$ cat config.mk
export PLATFORM = ihp-sg13g2
export DESIGN_NAME = if_fetch_unit
export DESIGN_NICKNAME = d
export VERILOG_FILES = /design/src/rtl/pipe_pkg.sv /design/src/rtl/fetch_fifo.sv /design/src/rtl/if_fetch_unit.sv
export SDC_FILE = /design/constraint.sdc
export NUM_CORES = 1
export LEC_CHECK = 0
export BUFFER_PORTS_ARGS = -buffer_cell sg13g2_buf_2
export CORE_MARGIN = 22
export CORE_UTILIZATION = 53
export DETAILED_ROUTE_END_ITERATION = 10
export PLACE_DENSITY_LB_ADDON = 0.2
export RECOVER_POWER = 25
export SLEW_MARGIN = 20
export SYNTH_ARGS = -nofsm -noshare
export SYNTH_HDL_FRONTEND = slang
export SYNTH_SLANG_ARGS = --single-unit
export TNS_END_PERCENT = 30
$ cat constraint.sdc
create_clock -name clk -period 1.4 [get_ports clk]
set_clock_uncertainty 0.2 [all_clocks]
set_input_delay 0.28 -clock clk [delete_from_list [all_inputs] [get_ports clk]]
set_output_delay 0.28 -clock clk [all_outputs]
set_load 0.02 [all_outputs]
$ cat src/rtl/pipe_pkg.sv
// Shared definitions for the instruction-fetch front end: datapath width,
// sequential PC step and the fetch FSM state encoding.
package pipe_pkg;

  localparam int unsigned XLEN = 32;
  localparam logic [XLEN-1:0] PC_INC = 32'd4;

  typedef enum logic {
    ST_RUN   = 1'b0,
    ST_DRAIN = 1'b1
  } fetch_state_e;

  // Clear the byte-offset bits so every fetch address is word aligned.
  function automatic logic [XLEN-1:0] align_word(input logic [XLEN-1:0] addr);
    return addr & ~(XLEN'(3));
  endfunction

endpackage

$ cat src/rtl/fetch_fifo.sv
// Instruction queue between the memory response port and the IF/ID register.
// Each entry holds {instr, pc_4}. Flush empties the queue in one cycle and
// wins over a simultaneous push or pop.
module fetch_fifo
  import pipe_pkg::*;
#(
  parameter int unsigned DEPTH = 4,
  localparam int unsigned W  = 2 * XLEN,
  localparam int unsigned CW = $clog2(DEPTH + 1)
) (
  input  logic          clk_i,
  input  logic          rst_i,
  input  logic          flush_i,
  input  logic          push_i,
  input  logic [W-1:0]  push_data_i,
  input  logic          pop_i,
  output logic [W-1:0]  pop_data_o,
  output logic          full_o,
  output logic          empty_o,
  output logic [CW-1:0] count_o
);

  localparam int unsigned AW = (DEPTH > 1) ? $clog2(DEPTH) : 1;
  localparam logic [CW-1:0] DEPTH_C = CW'(DEPTH);

  logic [W-1:0]  mem_q [DEPTH];
  logic [AW-1:0] wr_ptr_q, wr_ptr_d;
  logic [AW-1:0] rd_ptr_q, rd_ptr_d;
  logic [CW-1:0] count_q, count_d;
  logic          push_ok, pop_ok;

  assign empty_o    = (count_q == '0);
  assign full_o     = (count_q == DEPTH_C);
  assign count_o    = count_q;
  assign pop_data_o = mem_q[rd_ptr_q];

  // A push into a full queue is only legal when the head leaves the same cycle.
  assign pop_ok  = pop_i && !empty_o;
  assign push_ok = push_i && (!full_o || pop_ok);

  // Next pointer and occupancy; DEPTH is a power of two so pointers wrap naturally.
  always_comb begin
    wr_ptr_d = wr_ptr_q;
    rd_ptr_d = rd_ptr_q;
    count_d  = count_q;
    if (flush_i) begin
      wr_ptr_d = '0;
      rd_ptr_d = '0;
      count_d  = '0;
    end else begin
      if (push_ok) wr_ptr_d = wr_ptr_q + AW'(1);
      if (pop_ok)  rd_ptr_d = rd_ptr_q + AW'(1);
      if (push_ok && !pop_ok)      count_d = count_q + CW'(1);
      else if (!push_ok && pop_ok) count_d = count_q - CW'(1);
    end
  end

  // Pointer and occupancy registers.
  always_ff @(posedge clk_i) begin
    if (rst_i) begin
      wr_ptr_q <= '0;
      rd_ptr_q <= '0;
      count_q  <= '0;
    end else begin
      wr_ptr_q <= wr_ptr_d;
      rd_ptr_q <= rd_ptr_d;
      count_q  <= count_d;
    end
  end

  // Storage array; contents need no reset because occupancy gates visibility.
  always_ff @(posedge clk_i) begin
    if (push_ok && !flush_i) mem_q[wr_ptr_q] <= push_data_i;
  end

endmodule

$ cat src/rtl/if_fetch_unit.sv
// Instruction fetch unit: issues sequential word fetches, buffers in-order
// responses in a small queue and handles taken-branch redirects by flushing
// the queue and discarding responses to requests already in flight.
//
// state    | meaning
// ---------+-------------------------------------------------------------
// ST_RUN   | normal fetch; requests issued while a queue slot is reserved
// ST_DRAIN | waiting out stale responses after a redirect; no requests
module if_fetch_unit
  import pipe_pkg::*;
#(
  parameter int unsigned     DEPTH    = 4,
  parameter logic [XLEN-1:0] RESET_PC = 32'h0000_0000
) (
  input  logic            clk,
  input  logic            rst,
  output logic            imem_req_valid,
  output logic [XLEN-1:0] imem_req_addr,
  input  logic            imem_req_ready,
  input  logic            imem_rsp_valid,
  input  logic [XLEN-1:0] imem_rsp_data,
  input  logic            redirect_valid,
  input  logic [XLEN-1:0] redirect_pc,
  output logic            out_valid,
  input  logic            out_ready,
  output logic [XLEN-1:0] out_instr,
  output logic [XLEN-1:0] out_pc_4
);

  localparam int unsigned CW = $clog2(DEPTH + 1);
  localparam logic [CW:0] DEPTH_C = (CW + 1)'(DEPTH);

  fetch_state_e    state_q, state_d;
  logic [XLEN-1:0] pc_q, pc_d;
  logic [XLEN-1:0] rsp_pc_q, rsp_pc_d;
  logic [CW-1:0]   outst_q, outst_d;
  logic [CW-1:0]   discard_q, discard_d;

  logic [CW-1:0]     fifo_count;
  logic              fifo_full, fifo_empty;
  logic [2*XLEN-1:0] fifo_head;
  logic              fifo_push, fifo_pop;
  logic [XLEN-1:0]   rsp_pc_4;
  logic [CW:0]       reserved;
  logic              slot_free, req_fire, rsp_take;

  // Queue entries plus in-flight requests: a request only goes out if its
  // response is guaranteed a slot.
  assign reserved  = {1'b0, fifo_count} + {1'b0, outst_q};
  assign slot_free = !fifo_full && (reserved < DEPTH_C);

  assign req_fire  = imem_req_valid && imem_req_ready;
  assign rsp_take  = imem_rsp_valid && (outst_q != '0);
  assign rsp_pc_4  = rsp_pc_q + PC_INC;
  assign fifo_push = rsp_take && (state_q == ST_RUN) && !redirect_valid;
  assign fifo_pop  = out_valid && out_ready;

  fetch_fifo #(.DEPTH(DEPTH)) u_fifo (
    .clk_i       (clk),
    .rst_i       (rst),
    .flush_i     (redirect_valid),
    .push_i      (fifo_push),
    .push_data_i ({imem_rsp_data, rsp_pc_4}),
    .pop_i       (fifo_pop),
    .pop_data_o  (fifo_head),
    .full_o      (fifo_full),
    .empty_o     (fifo_empty),
    .count_o     (fifo_count)
  );

  // FSM state and discard counter registers.
  always_ff @(posedge clk) begin
    if (rst) begin
      state_q   <= ST_RUN;
      discard_q <= '0;
    end else begin
      state_q   <= state_d;
      discard_q <= discard_d;
    end
  end

  // Next state: a redirect discards everything still in flight after this
  // cycle, including a request that transfers alongside it.
  always_comb begin
    state_d   = state_q;
    discard_d = discard_q;
    if (redirect_valid) begin
      discard_d = outst_d;
      state_d   = (outst_d != '0) ? ST_DRAIN : ST_RUN;
    end else if (state_q == ST_DRAIN) begin
      if (rsp_take && (discard_q != '0)) discard_d = discard_q - CW'(1);
      if (discard_d == '0) state_d = ST_RUN;
    end
  end

  // Outputs: reset masks everything combinationally so nothing leaks during it.
  always_comb begin
    imem_req_valid = !rst && (state_q == ST_RUN) && slot_free;
    imem_req_addr  = pc_q;
    out_valid      = !rst && !fifo_empty;
    out_instr      = out_valid ? fifo_head[2*XLEN-1:XLEN] : '0;
    out_pc_4       = out_valid ? fifo_head[XLEN-1:0]      : '0;
  end

  // Fetch PC, next-response PC and in-flight count updates.
  always_comb begin
    pc_d     = pc_q;
    rsp_pc_d = rsp_pc_q;
    outst_d  = outst_q;
    if (redirect_valid) begin
      pc_d     = align_word(redirect_pc);
      rsp_pc_d = align_word(redirect_pc);
    end else begin
      if (req_fire)  pc_d     = pc_q + PC_INC;
      if (fifo_push) rsp_pc_d = rsp_pc_4;
    end
    if (req_fire && !rsp_take)      outst_d = outst_q + CW'(1);
    else if (!req_fire && rsp_take) outst_d = outst_q - CW'(1);
  end

  // Datapath registers.
  always_ff @(posedge clk) begin
    if (rst) begin
      pc_q     <= RESET_PC;
      rsp_pc_q <= RESET_PC;
      outst_q  <= '0;
    end else begin
      pc_q     <= pc_d;
      rsp_pc_q <= rsp_pc_d;
      outst_q  <= outst_d;
    end
  end

endmodule

# Yosys cells after proc, flatten, opt, wreduce, memory -nomap -nowiden
# Memories as Yosys holds them, arrays and structs flattened. A register that Yosys moved wholly into a read port is not among the register bits.
# Index checks and enable logic that the tools add are counted.
# Widths: inputs -> output; s select.
# op_classes
n_lt_le_gt_ge,1
n_bitwise,1
n_mux,23
n_reduce_logical,36
n_eq_ne,1
n_addsub,10
# ops
cell,count
$mux 32,6
$add 32x3->32 const B,2
$mux 3,9
$logic_and 1x1->1,17
$reduce_bool 3->1,3
$sub 3x1->3 const B,3
$logic_not 1->1,8
$reduce_bool 2->1,4
$add 3x1->3 const B,2
$logic_not 3->1,2
$mux 1,6
$add 2x1->2 const B,2
$add 3x3->4,1
$lt 4x3->1 const B,1
$mux 2,2
$eq 3x3->1 const B,1
$reduce_or 2->1,1
$logic_or 1x1->1,1
$not 1->1,1
# word_totals
regBits,78
n_memories,1
ram_bits,256
wordCells,83
in_bits,70
output_inout_bits,98
# mem_list
memory,depth,word_bits,rd,rd_ports_with_merged_regs,write_ports,line,text
u_fifo.mem_q,4,64,1,1,1,fetch_fifo.sv:26,logic [W-1:0] mem_q [DEPTH];

# Depth between registers and ports, before layout
# Gate-level depths: netlist of the first run.
# logic_depth
depth_word,12
depth_mapped,11
depth_no_buf,5

# Hierarchy
# Synthesis of the first run repeated with hierarchy kept, for this count alone.
# unflattened
cells_unflattened,1287
hier_area_um2,31107.8
# by_module_without_submodules
module,cells_each,seq_area_each_um2,n_inst,area_each_um2
fetch_fifo,682,12982.0,1,22012.3
if_fetch_unit,605,3282.2,1,9095.5

# Worst setup path before layout of the first run
# OpenSTA, ideal clock, no wires.
# synth_path
path_type,reg2out
from,register (tool-made name)
to,output port out_instr[0]
required_ns,0.920
path_buffers,2
t_arrival_ns,1.105
slack_ns,-0.185
stages_incl_launch_ff,5
cell_sequence,dfrbpq_1 -> buf_1 -> buf_1 -> mux4_1 -> and2_1
# synth_rtl
item,line,text
to (decl),if_fetch_unit.sv:26,"output logic [XLEN-1:0] out_instr,"

# Final worst setup path of the first run
# layout_path
from,"register u_fifo.count_q[1], in the netlist u_fifo.count_o[1]"
to,output port out_instr[21]
# layout_via
elab_chain_len,4
# layout_lines
item,line,text
from (decl),fetch_fifo.sv:29,"logic [CW-1:0] count_q, count_d;"
from (signal assigned),fetch_fifo.sv:67,count_q <= count_d;
$logic_not 3->1,fetch_fifo.sv:32,assign empty_o = (count_q == '0);
$logic_not 1->1,if_fetch_unit.sv:100,out_valid = !rst && !fifo_empty;
$logic_and 1x1->1,if_fetch_unit.sv:100,
$mux 32,if_fetch_unit.sv:101,out_instr = out_valid ? fifo_head[2*XLEN-1:XLEN] : '0;
# No other way between the ends.

==> reports/qor.txt, run 1 <==
Status = finished with violations
Failing checks = setup timing
Setup slack at placement = -0.3411 ns
Total number of vias = 12.97k
Synth cell types = 35
H-tree levels = 3
Routability cong. = 0.5354
Power per cell area = 587.3 nW/um^2
Avg WL per Cell = 27.56 um
Fraction of layout cells with a size suffix above 1 = 22.71%
Vias in the first global route = 13.52k
Initial DRC count = 640
Port buffer count = 161
RSZ-0062 raised after global routing = true
Die Y = 280.3 um
Final wirelength = 62,140 um
Count of final setup violators = 332
Fraction of the cycle the final worst path needs = 121.4%
Type of the worst min-delay path = primary input to register
CP Launch Type = register
Later-pin clock latency in the skew report = 0.33 ns
CP max FO = 8
Synth Cell Area = 29,600 um^2
N_diodes = 0
Hold Vio Cnt, Final = 0
Die Span X = 280.3 um
WS Path Type = register to output port
Peak supply drop = 11.69 mV
Setup tns final = -36.47 ns
GR Overflow Total = 0
Clk buf depth = 3
Overall global routing resource usage = 10.08%
DRT Pass-1 Iters = 5
Max-fanout violation count = 0
Initial antenna violation count = 0
Avg Vias per Cell = 5.750
Number of synthesized register bits = 324
Largest net degree at the start of global routing = 9
Synthesis-to-finish area growth = 39.62%
Max-cap viol count = 0
Full die area = 78,580 um^2
Post-Synthesis Cells = 1,442
Power, Total = 24.27 mW
Clock transition at path regs = 0.03 ns
Worst setup EP type = output port
Syn avg cell area = 20.53 um^2
Synth warn = 1
Max Fclk = 588.3 MHz
Final Max Tran Viols = 0
WP data arrival = 1.22 ns
LEAKAGE = 1258 nW
Period minus WS final = 1.700 ns
Placed Cells = 2,113
I/O pins = 168
Initial Util = 53.48%
First-pass GRT wire length = 93,810 um
Clock sink count = 324
Post-route ant nets = 0
Fin cells = 2,255
Final #Nets = 2,319
Core Footprint = 55,350 um^2
DR DRC count = 0
CTS Root Cell = buf_8
Sequential share of the synthesized area = 53.63%
Worst-Margin Slew = 0.2585 ns
Final worst-path setup slack = -0.2998 ns
CTS tree = done
Row count = 62
Num CTS Buffers = 50
Dpl hpwl = 45,330 um
Slew Limit Headroom = 89.69%
Tapcell Cnt = 0
Critical Path RT = 0.92 ns
[worst paths after layout]
check | start | endpoint | slack, ns | cells past startpoint
max | u_fifo.count_o[1] | out_instr[21] | -0.30 | 7
min reg2reg | u_fifo.mem_q[2][21] | u_fifo.mem_q[2][21] | 0.08 | 2
min | redirect_pc[31] | rsp_pc_q[31] | 0.03 | 3
max reg2reg | rsp_pc_q[5] | rsp_pc_q[25] | -0.24 | 10
[what timing repair did]
| item | in CTS | in global routing |
|---|---|---|
| resized for setup | 128 | 127 |
| hold buffers | 50 | 0 |
| setup buffers | 35 | 16 |
| endpoints found under the setup margin | 361 | 380 |
| pin swaps | 115 | 78 |
| hold endpoints to repair | 154 | 0 |
[Yosys cell counts]
master | n | area share (%)
a21o_1 | 5 | 0.21
a21oi_1 | 72 | 2.2
a221oi_1 | 5 | 0.25
a22oi_1 | 13 | 0.48
and2_1 | 70 | 2.1
and3_1 | 5 | 0.21
and4_1 | 16 | 0.78
buf_1 | 69 | 1.7
buf_2 | 29 | 0.89
buf_4 | 31 | 1.5
buf_8 | 14 | 1.1
dfrbpq_1 | 324 | 54
inv_1 | 25 | 0.46
mux2_1 | 137 | 8.4
mux4_1 | 62 | 8.0
nand2_1 | 156 | 3.8
nand2b_1 | 11 | 0.34
nand3_1 | 23 | 0.70
nand4_1 | 25 | 0.92
nor2_1 | 42 | 1.0
nor2_2 | 1 | 0.037
nor2b_1 | 5 | 0.15
nor2b_2 | 1 | 0.043
nor3_1 | 23 | 0.70
nor3_2 | 5 | 0.28
nor4_1 | 29 | 1.1
nor4_2 | 5 | 0.37
o21ai_1 | 161 | 4.9
or2_1 | 7 | 0.21
or3_1 | 3 | 0.13
or4_1 | 2 | 0.098
tiehi | 1 | 0.025
tielo | 1 | 0.025
xnor2_1 | 50 | 2.5
xor2_1 | 14 | 0.69
[per-layer routing]
metal / wire (um) / share of wire, % / global-route usage [%]
Metal5: 7 / 0.011 / 0
Metal3: 26400 / 42 / 15.61
Metal4: 1671 / 2.7 / 0.1385
Metal2: 34070 / 55 / 25.64
[layout make-up]
type / instances / area [um^2]
tie: 328 / 2380
clock inverter: 1 / 10.89
multi-input combinational: 948 / 12490
clock buffer: 57 / 2390
sequential: 324 / 15900
timing repair buffer: 572 / 8016
inverter: 25 / 143.3
fill: 2161 / 14020
[critical path: stages (launching register included)]
cell and delay (ns):
dfrbpq_2 0.21, nor3_2 0.06, nor2_2 0.12, buf_8 0.13
buf_16 0.09, buf_1 0.08, and2_1 0.09, buf_2 0.11
[power by group]
group          switching [mW]  internal (mW)
clock network            2.83           5.43
registers               0.274           13.6
logic                   0.922           1.20
[registers in the layout, indices dropped and copies added (netlist names), named ones only]
| name | flops |
|---|---|
| u_fifo.mem_q | 248 |
| imem_req_addr | 30 |
| rsp_pc_q | 30 |
| discard_q | 3 |
| outst_q | 3 |
| u_fifo.count_o | 3 |
| u_fifo.rd_ptr_q | 2 |
| u_fifo.wr_ptr_q | 2 |
| state_q | 1 |
[placed cells by master, fill, tap and decap left out, types with 11 or more instances in the layout]
cell,n
buf_16,78
a21oi_2,11
nand2_1,151
nor2_1,35
xor2_1,14
nor3_2,15
o21ai_1,161
mux2_1,137
mux4_1,62
dfrbpq_2,13
buf_4,46
nand3_1,23
buf_8,107
buf_1,164
and2_2,11
a22oi_1,13
dfrbpq_1,311
nor3_1,13
tiehi,324
a21oi_1,61
and2_1,59
and4_1,16
nor4_2,29
buf_2,184
nand2b_1,11
inv_1,23
xnor2_1,50
dlygate4sd3_1,50
nand4_1,25
[cells by family (layout without fill, tap and decap cells)]
logic type / count (synthesis) / in the layout / synth area share, %
other: 2 / 328 / 0.04904
AOI/OAI and AO/OA: 256 / 256 / 8.078
DFF: 324 / 324 / 53.63
and+or+nand+nor: 429 / 429 / 13.05
buffers and inverters: 168 / 655 / 5.677
muxes: 199 / 199 / 16.38
xor gates and xnor gates: 64 / 64 / 3.139
[stage by stage]
step                      hold WS (ns)  cell area (um^2)  util [%]
after floorplan                0.06218             32350         -
after global placement         0.07036             35670     64.45
after detailed placement       0.07613             35670     64.45
after CTS                     0.004017             40190     72.61
after global routing           0.01392             41320     74.67
final                          0.03318             41320     74.67
(Power assumes the default switching activity.)
==> run 2, diff against run 1 <==
SETUP_SLACK_MARGIN = 0.5   (was default)
==> reports/qor.txt, run 2 (synthesis gave the netlist of run 1 again) <==
Status = finished with violations
Failing checks = setup timing
Clock sink count = 324 (unchanged)
Initial DRC count = 706 (+10%)
Hold Vio Cnt, Final = 0 (unchanged)
Vias in the first global route = 13.69k (+1.2%)
Core Footprint = 55,350 um^2 (unchanged)
Die Y = 280.3 um (unchanged)
Port buffer count = 161 (unchanged)
Later-pin clock latency in the skew report = 0.33 ns (about the same)
DRT Pass-1 Iters = 5 (unchanged)
Max-cap viol count = 0 (unchanged)
Overall global routing resource usage = 10.70% (+0.62 points)
Critical Path RT = 0.92 ns (about the same)
Max reg flops = 248 (unchanged)
Worst setup EP type = output port
Initial Util = 53.48% (unchanged)
CTS tree = done
Final #Nets = 2,344 (+1.1%)
Largest net degree at the start of global routing = 9 (unchanged)
Initial antenna violation count = 0 (unchanged)
I/O pins = 168 (unchanged)
Fraction of layout cells with a size suffix above 1 = 27.68% (+5.0 points)
First-pass GRT wire length = 98,520 um (+5.0%)
Metal4 routed WL = 2554 um (+53%)
Total number of vias = 13.44k (+3.6%)
WP data arrival = 1.27 ns (+0.05 ns)
Avg Vias per Cell = 5.894 (+2.5%)
Synthesis-to-finish area growth = 46.34%
Final hold slack = 0.03365 ns (+0.0004698 ns)
Setup slack at placement = -0.3048 ns (+0.03632 ns)
Most common cell after layout, fill and taps aside = tiehi
CP Launch Type = register
Slew Limit Headroom = 86.70% (-3.0 points)
Most frequent cells in the layout = tiehi (324), dfrbpq_1 (295), o21ai_1 (161), buf_8 (158), buf_2 (157)
Tapcell Cnt = 0 (unchanged)
Worst-Margin Slew = 0.3335 ns (+0.07504 ns)
Placed Area = 35,670 um^2 (about the same)
Clk buf depth = 3 (unchanged)
RSZ-0062 raised after global routing = true
LEAKAGE = 1215 nW (-3.4%)
WS Path Type = register to output port
Max Fclk = 572.0 MHz (-2.8%)
Fraction of the cycle the final worst path needs = 124.9% (+3.5 points)
CTS Root Cell = buf_8
Num CTS Buffers = 50 (unchanged)
N_diodes = 0 (unchanged)
Peak supply drop = 14.20 mV (+21%)
Metal3 Wirelength = 25,940 um (-1.7%)
Metal2 wire length = 38,520 um (+13%)
Type of the worst min-delay path = primary input to register
H-tree levels = 3 (unchanged)
Post-route ant nets = 0 (unchanged)
Power per cell area = 568.2 nW/um^2 (-3.2%)
CP max FO = 7 (-1)
Final wirelength = 67,020 um (+7.8%)
Max-fanout violation count = 0 (unchanged)
Clock transition at path regs = 0.03 ns (about the same)
Routability cong. = 0.5307 (-0.88%)
Most flops, register = u_fifo.mem_q
GR Overflow Total = 0 (unchanged)
Full die area = 78,580 um^2 (unchanged)
Die Span X = 280.3 um (unchanged)
Count of final setup violators = 280 (-16%)
Final worst-path setup slack = -0.3482 ns (-0.04838 ns)
Period minus WS final = 1.748 ns (+0.04838 ns)
Dpl hpwl = 44,980 um (-0.77%)
Row count = 62 (unchanged)
Final Max Tran Viols = 0 (unchanged)
Setup tns final = -39.74 ns (-3.273 ns)
Final instance area = 43,310 um^2 (+4.8%)
Avg WL per Cell = 29.39 um (+6.7%)
DR DRC count = 0 (unchanged)
==> run 2: worst max-delay path, stage by stage, from the launching register on <==
cell      delay, ns
dfrbpq_2       0.26
buf_16         0.12
buf_16         0.09
mux4_1         0.27
and2_2         0.11
buf_8          0.08
==> run 2: through the flow <==
stage          util, %  power [mW]  instances
6_report         78.26       24.61       2280
5_1_grt          78.26       25.18       2280
4_1_cts          76.60       24.43       2267
3_3_place_gp     64.42       15.82       2117
3_5_place_dp     64.44       15.89       2119
2_1_floorplan        -       15.28       1768
==> run 2: metal layers <==
| metal | global-route usage (%) | part of all wire [%] |
|---|---|---|
| Metal2 | 29.07 | 57 |
| Metal3 | 15.07 | 39 |
| Metal4 | 0.2161 | 3.8 |
| Metal5 | 0 | 0.0015 |
==> run 2: layout make-up <==
cell class / instances / area, um^2
Sequential cell: 324 / 15930
Multi-Input combinational cell: 948 / 12610
Fill cell: 1962 / 12030
Timing Repair Buffer: 597 / 9843
Clock buffer: 57 / 2390
Tie cell: 328 / 2380
Inverter: 25 / 150.6
Clock inverter: 1 / 10.89
==> run 2: final timing paths <==
path / start / cells after the start / endpoint / slack (ns)
max: register / 5 / out_instr[10] / -0.35
min: redirect_pc[29] / 3 / rsp_pc_q[29] / 0.03
max reg2reg: rsp_pc_q[11] / 9 / rsp_pc_q[31] / -0.29
min reg2reg: u_fifo.mem_q[2][23] / 2 / u_fifo.mem_q[2][23] / 0.08
==> run 2: power by group <==
| part | switching, mW | total (mW) | internal, mW |
|---|---|---|---|
| clock network | 2.83 | 8.26 | 5.43 |
| registers | 0.299 | 13.9 | 13.6 |
| logic | 0.999 | 2.43 | 1.43 |
==> run 2: repair_timing <==
action / in CTS / in global routing
setup endpoints to repair: 418 / 418
gates cloned: 0 / 0
endpoints found under the hold margin: 152 / 0
setup buffers: 45 / 13
resized for setup: 320 / 89
pin swaps: 195 / 63
hold buffers: 45 / 0
==> run 3, diff against run 2 <==
clock period = 1.5 ns   (was 1.4 ns; I/O delays follow)
==> reports/qor.txt, run 3 (synthesis gave the netlist of run 1 again) <==
Metal3 Wirelength = 26,600 um (+2.6%)
Peak supply drop = 7.908 mV (-44%)
Largest net degree at the start of global routing = 9 (unchanged)
CP Launch Type = register
LEAKAGE = 1207 nW (-0.62%)
Period minus WS final = 1.853 ns
Synthesis-to-finish area growth = 46.60%
Die Y = 280.3 um (unchanged)
Fraction of layout cells with a size suffix above 1 = 27.10% (-0.57 points)
Num CTS Buffers = 50 (unchanged)
Most frequent cells in the layout = tiehi (324), dfrbpq_1 (308), buf_8 (169), o21ai_1 (161), buf_2 (154)
Clock transition at path regs = 0.03 ns (about the same)
Critical path cell sequence = buf_8 > nor3_2 > buf_1 > buf_1 > buf_1 > buf_1 > buf_2 > buf_2 > buf_1 > buf_1 > buf_1 > or3_1 > buf_1 > nand2b_1 > and3_1 > nor3_2
Final worst-path setup slack = -0.3529 ns (-0.004737 ns)
CP max FO = 5 (-2)
RSZ-0062 raised after global routing = true
CP max stage cell = dfrbpq_2
Vias in the first global route = 13.45k (-1.7%)
Cell internal pwr = 18.99 mW (-7.3%)
Dpl hpwl = 43,920 um (-2.4%)
Final wirelength = 63,120 um (-5.8%)
Max reg flops = 248 (unchanged)
Slowest Stage Delay on Critical Path = 0.19 ns (-0.08 ns)
Max-cap viol count = 0 (unchanged)
Final Max Tran Viols = 0 (unchanged)
Max Fclk = 539.7 MHz
GR Overflow Total = 0 (unchanged)
Post-route ant nets = 0 (unchanged)
Avg WL per Cell = 27.77 um (-5.5%)
Cell mode on critical path = buf_1
Final instance area = 43,390 um^2 (+0.18%)
Full die area = 78,580 um^2 (unchanged)
DR DRC count = 0 (unchanged)
Count of final setup violators = 333 (+19%)
WP data arrival = 1.85 ns (+0.58 ns)
Slew Limit Headroom = 87.98% (+1.3 points)
Critical path's top delay family = buffers and inverters
DRT Pass-1 Iters = 4 (-1)
Metal4 routed WL = 1552 um (-39%)
H-tree levels = 3 (unchanged)
Worst-Margin Slew = 0.3015 ns (-0.03203 ns)
Failing checks = setup timing
Clk buf depth = 3 (unchanged)
Multi-input gate area = 12,610 um^2 (about the same)
Avg Vias per Cell = 5.775 (-2.0%)
Most common cell after layout, fill and taps aside = tiehi
I/O pins = 168 (unchanged)
Overall global routing resource usage = 9.738% (-0.96 points)
Fraction of the cycle the final worst path needs = 123.5%
Port buffer count = 161 (unchanged)
Critical Path RT = 1.50 ns (+0.58 ns)
Register area = 15,900 um^2 (-0.15%)
Status = finished with violations
Routability cong. = 0.5310 (about the same)
Power, Total = 22.72 mW (-7.7%)
Clock sink count = 324 (unchanged)
Worst setup EP type = register
Total number of vias = 13.13k (-2.3%)
CTS Root Cell = buf_8
Fin cells = 2,273 (-0.31%)
Switching share of power = 16.44% (-0.33 points)
Placed Cells = 2,089 (-1.4%)
First-pass GRT wire length = 91,270 um (-7.4%)
Seq pwr share = 57.1% (+0.5 points)
CP bufs+invs = 11 (+8)
Initial DRC count = 646 (-8.5%)
WS Path Type = register to register
Type of the worst min-delay path = primary input to register
Logic gate share of total power = 9.1% (-0.8 points)
Metal2 wire length = 34,950 um (-9.3%)
Core Footprint = 55,350 um^2 (unchanged)
Later-pin clock latency in the skew report = 0.32 ns (about the same)
# fillers = 1,971 (+0.46%)
Final #Nets = 2,337 (-0.30%)
Placed Area = 35,580 um^2 (-0.25%)
Most flops, register = u_fifo.mem_q
Row count = 62 (unchanged)
P_sw = 3.735 mW (-9.5%)
Tapcell Cnt = 0 (unchanged)
Initial Util = 53.48% (unchanged)
Die Span X = 280.3 um (unchanged)
CTS tree = done
Max-fanout violation count = 0 (unchanged)
Power per cell area = 523.6 nW/um^2 (-7.8%)
Hold Vio Cnt, Final = 0 (unchanged)
Initial antenna violation count = 0 (unchanged)
N_diodes = 0 (unchanged)
Clock power share = 33.8% (+0.2 points)
## run 3: changes by cell type in the layout (fill, tap and decap cells not counted), sizes merged
| cell | previous run | this run |
|---|---|---|
| buf | 609 | 601 |
| dlygate4sd3 | 45 | 46 |
## run 3: cell type report
cell class | instances | area share [%]
Inverter | 25 | 0.3303
Multi-Input combinational cell | 948 | 29.05
Timing Repair Buffer | 590 | 22.95
Tie cell | 328 | 5.486
Sequential cell | 324 | 36.65
Clock inverter | 1 | 0.02509
Clock buffer | 57 | 5.507
## run 3: routing by layer
metal   up-vias  part of all wire [%]  track usage [%]
Metal1     6769                     -                -
Metal4        4                   2.5                0
Metal3      285                    42            15.49
Metal2     6068                    55            24.39
Metal5        -                 0.027                0
## run 3: worst reg2reg max path: stages (launching register included)
cell	delay [ns]
dfrbpq_2	0.19
buf_8	0.08
nor3_2	0.12
buf_1	0.10
buf_1	0.06
buf_1	0.06
buf_1	0.07
buf_2	0.07
buf_2	0.07
buf_1	0.07
buf_1	0.08
buf_1	0.08
or3_1	0.13
buf_1	0.09
nand2b_1	0.09
and3_1	0.15
nor3_2	0.03
## run 3: final timing paths
kind              cells past startpoint  slack [ns]                   to                start
setup / recovery                     16       -0.35    u_fifo.count_o[0]    u_fifo.count_o[1]
setup reg to reg                     16       -0.35    u_fifo.count_o[0]    u_fifo.count_o[1]
hold reg to reg                       2        0.08  u_fifo.mem_q[3][10]  u_fifo.mem_q[3][10]
hold / removal                        3        0.03          rsp_pc_q[6]       redirect_pc[6]
## run 3: per-stage QoR
stage	utilization (%)	hold WS [ns]	setup WS [ns]	setup TNS, ns
after global placement	64.26	0.07046	-0.1448	-29.56
after detailed placement	64.28	0.07565	-0.3794	-43.37
final	78.40	0.02991	-0.3529	-29.15
after global routing	78.40	0.01033	-0.4333	-57.59
after CTS	73.97	0.008932	-0.2245	-23.19
after floorplan	-	0.06218	-0.007317	-0.03340
## run 3: power groups by stage
| stage | registers [mW] | logic (mW) | clock network [mW] |
|---|---|---|---|
| after floorplan | 13.0 | 1.25 | 0 |
| after global placement | 13.0 | 1.67 | 0 |
| after CTS | 13.0 | 1.85 | 7.72 |
| after detailed placement | 13.0 | 1.70 | 0 |
| after global routing | 13.0 | 2.22 | 8.05 |
| final | 13.0 | 2.06 | 7.69 |
## run 3: timing repair
| item | 4_1_cts | 5_1_grt |
|---|---|---|
| pin swaps | 101 | 83 |
| hold buffers | 46 | 0 |
| gates resized for setup | 187 | 219 |
| endpoints found under the setup margin | 418 | 418 |
| hold endpoints to repair | 139 | 0 |
| setup buffers | 54 | 26 |
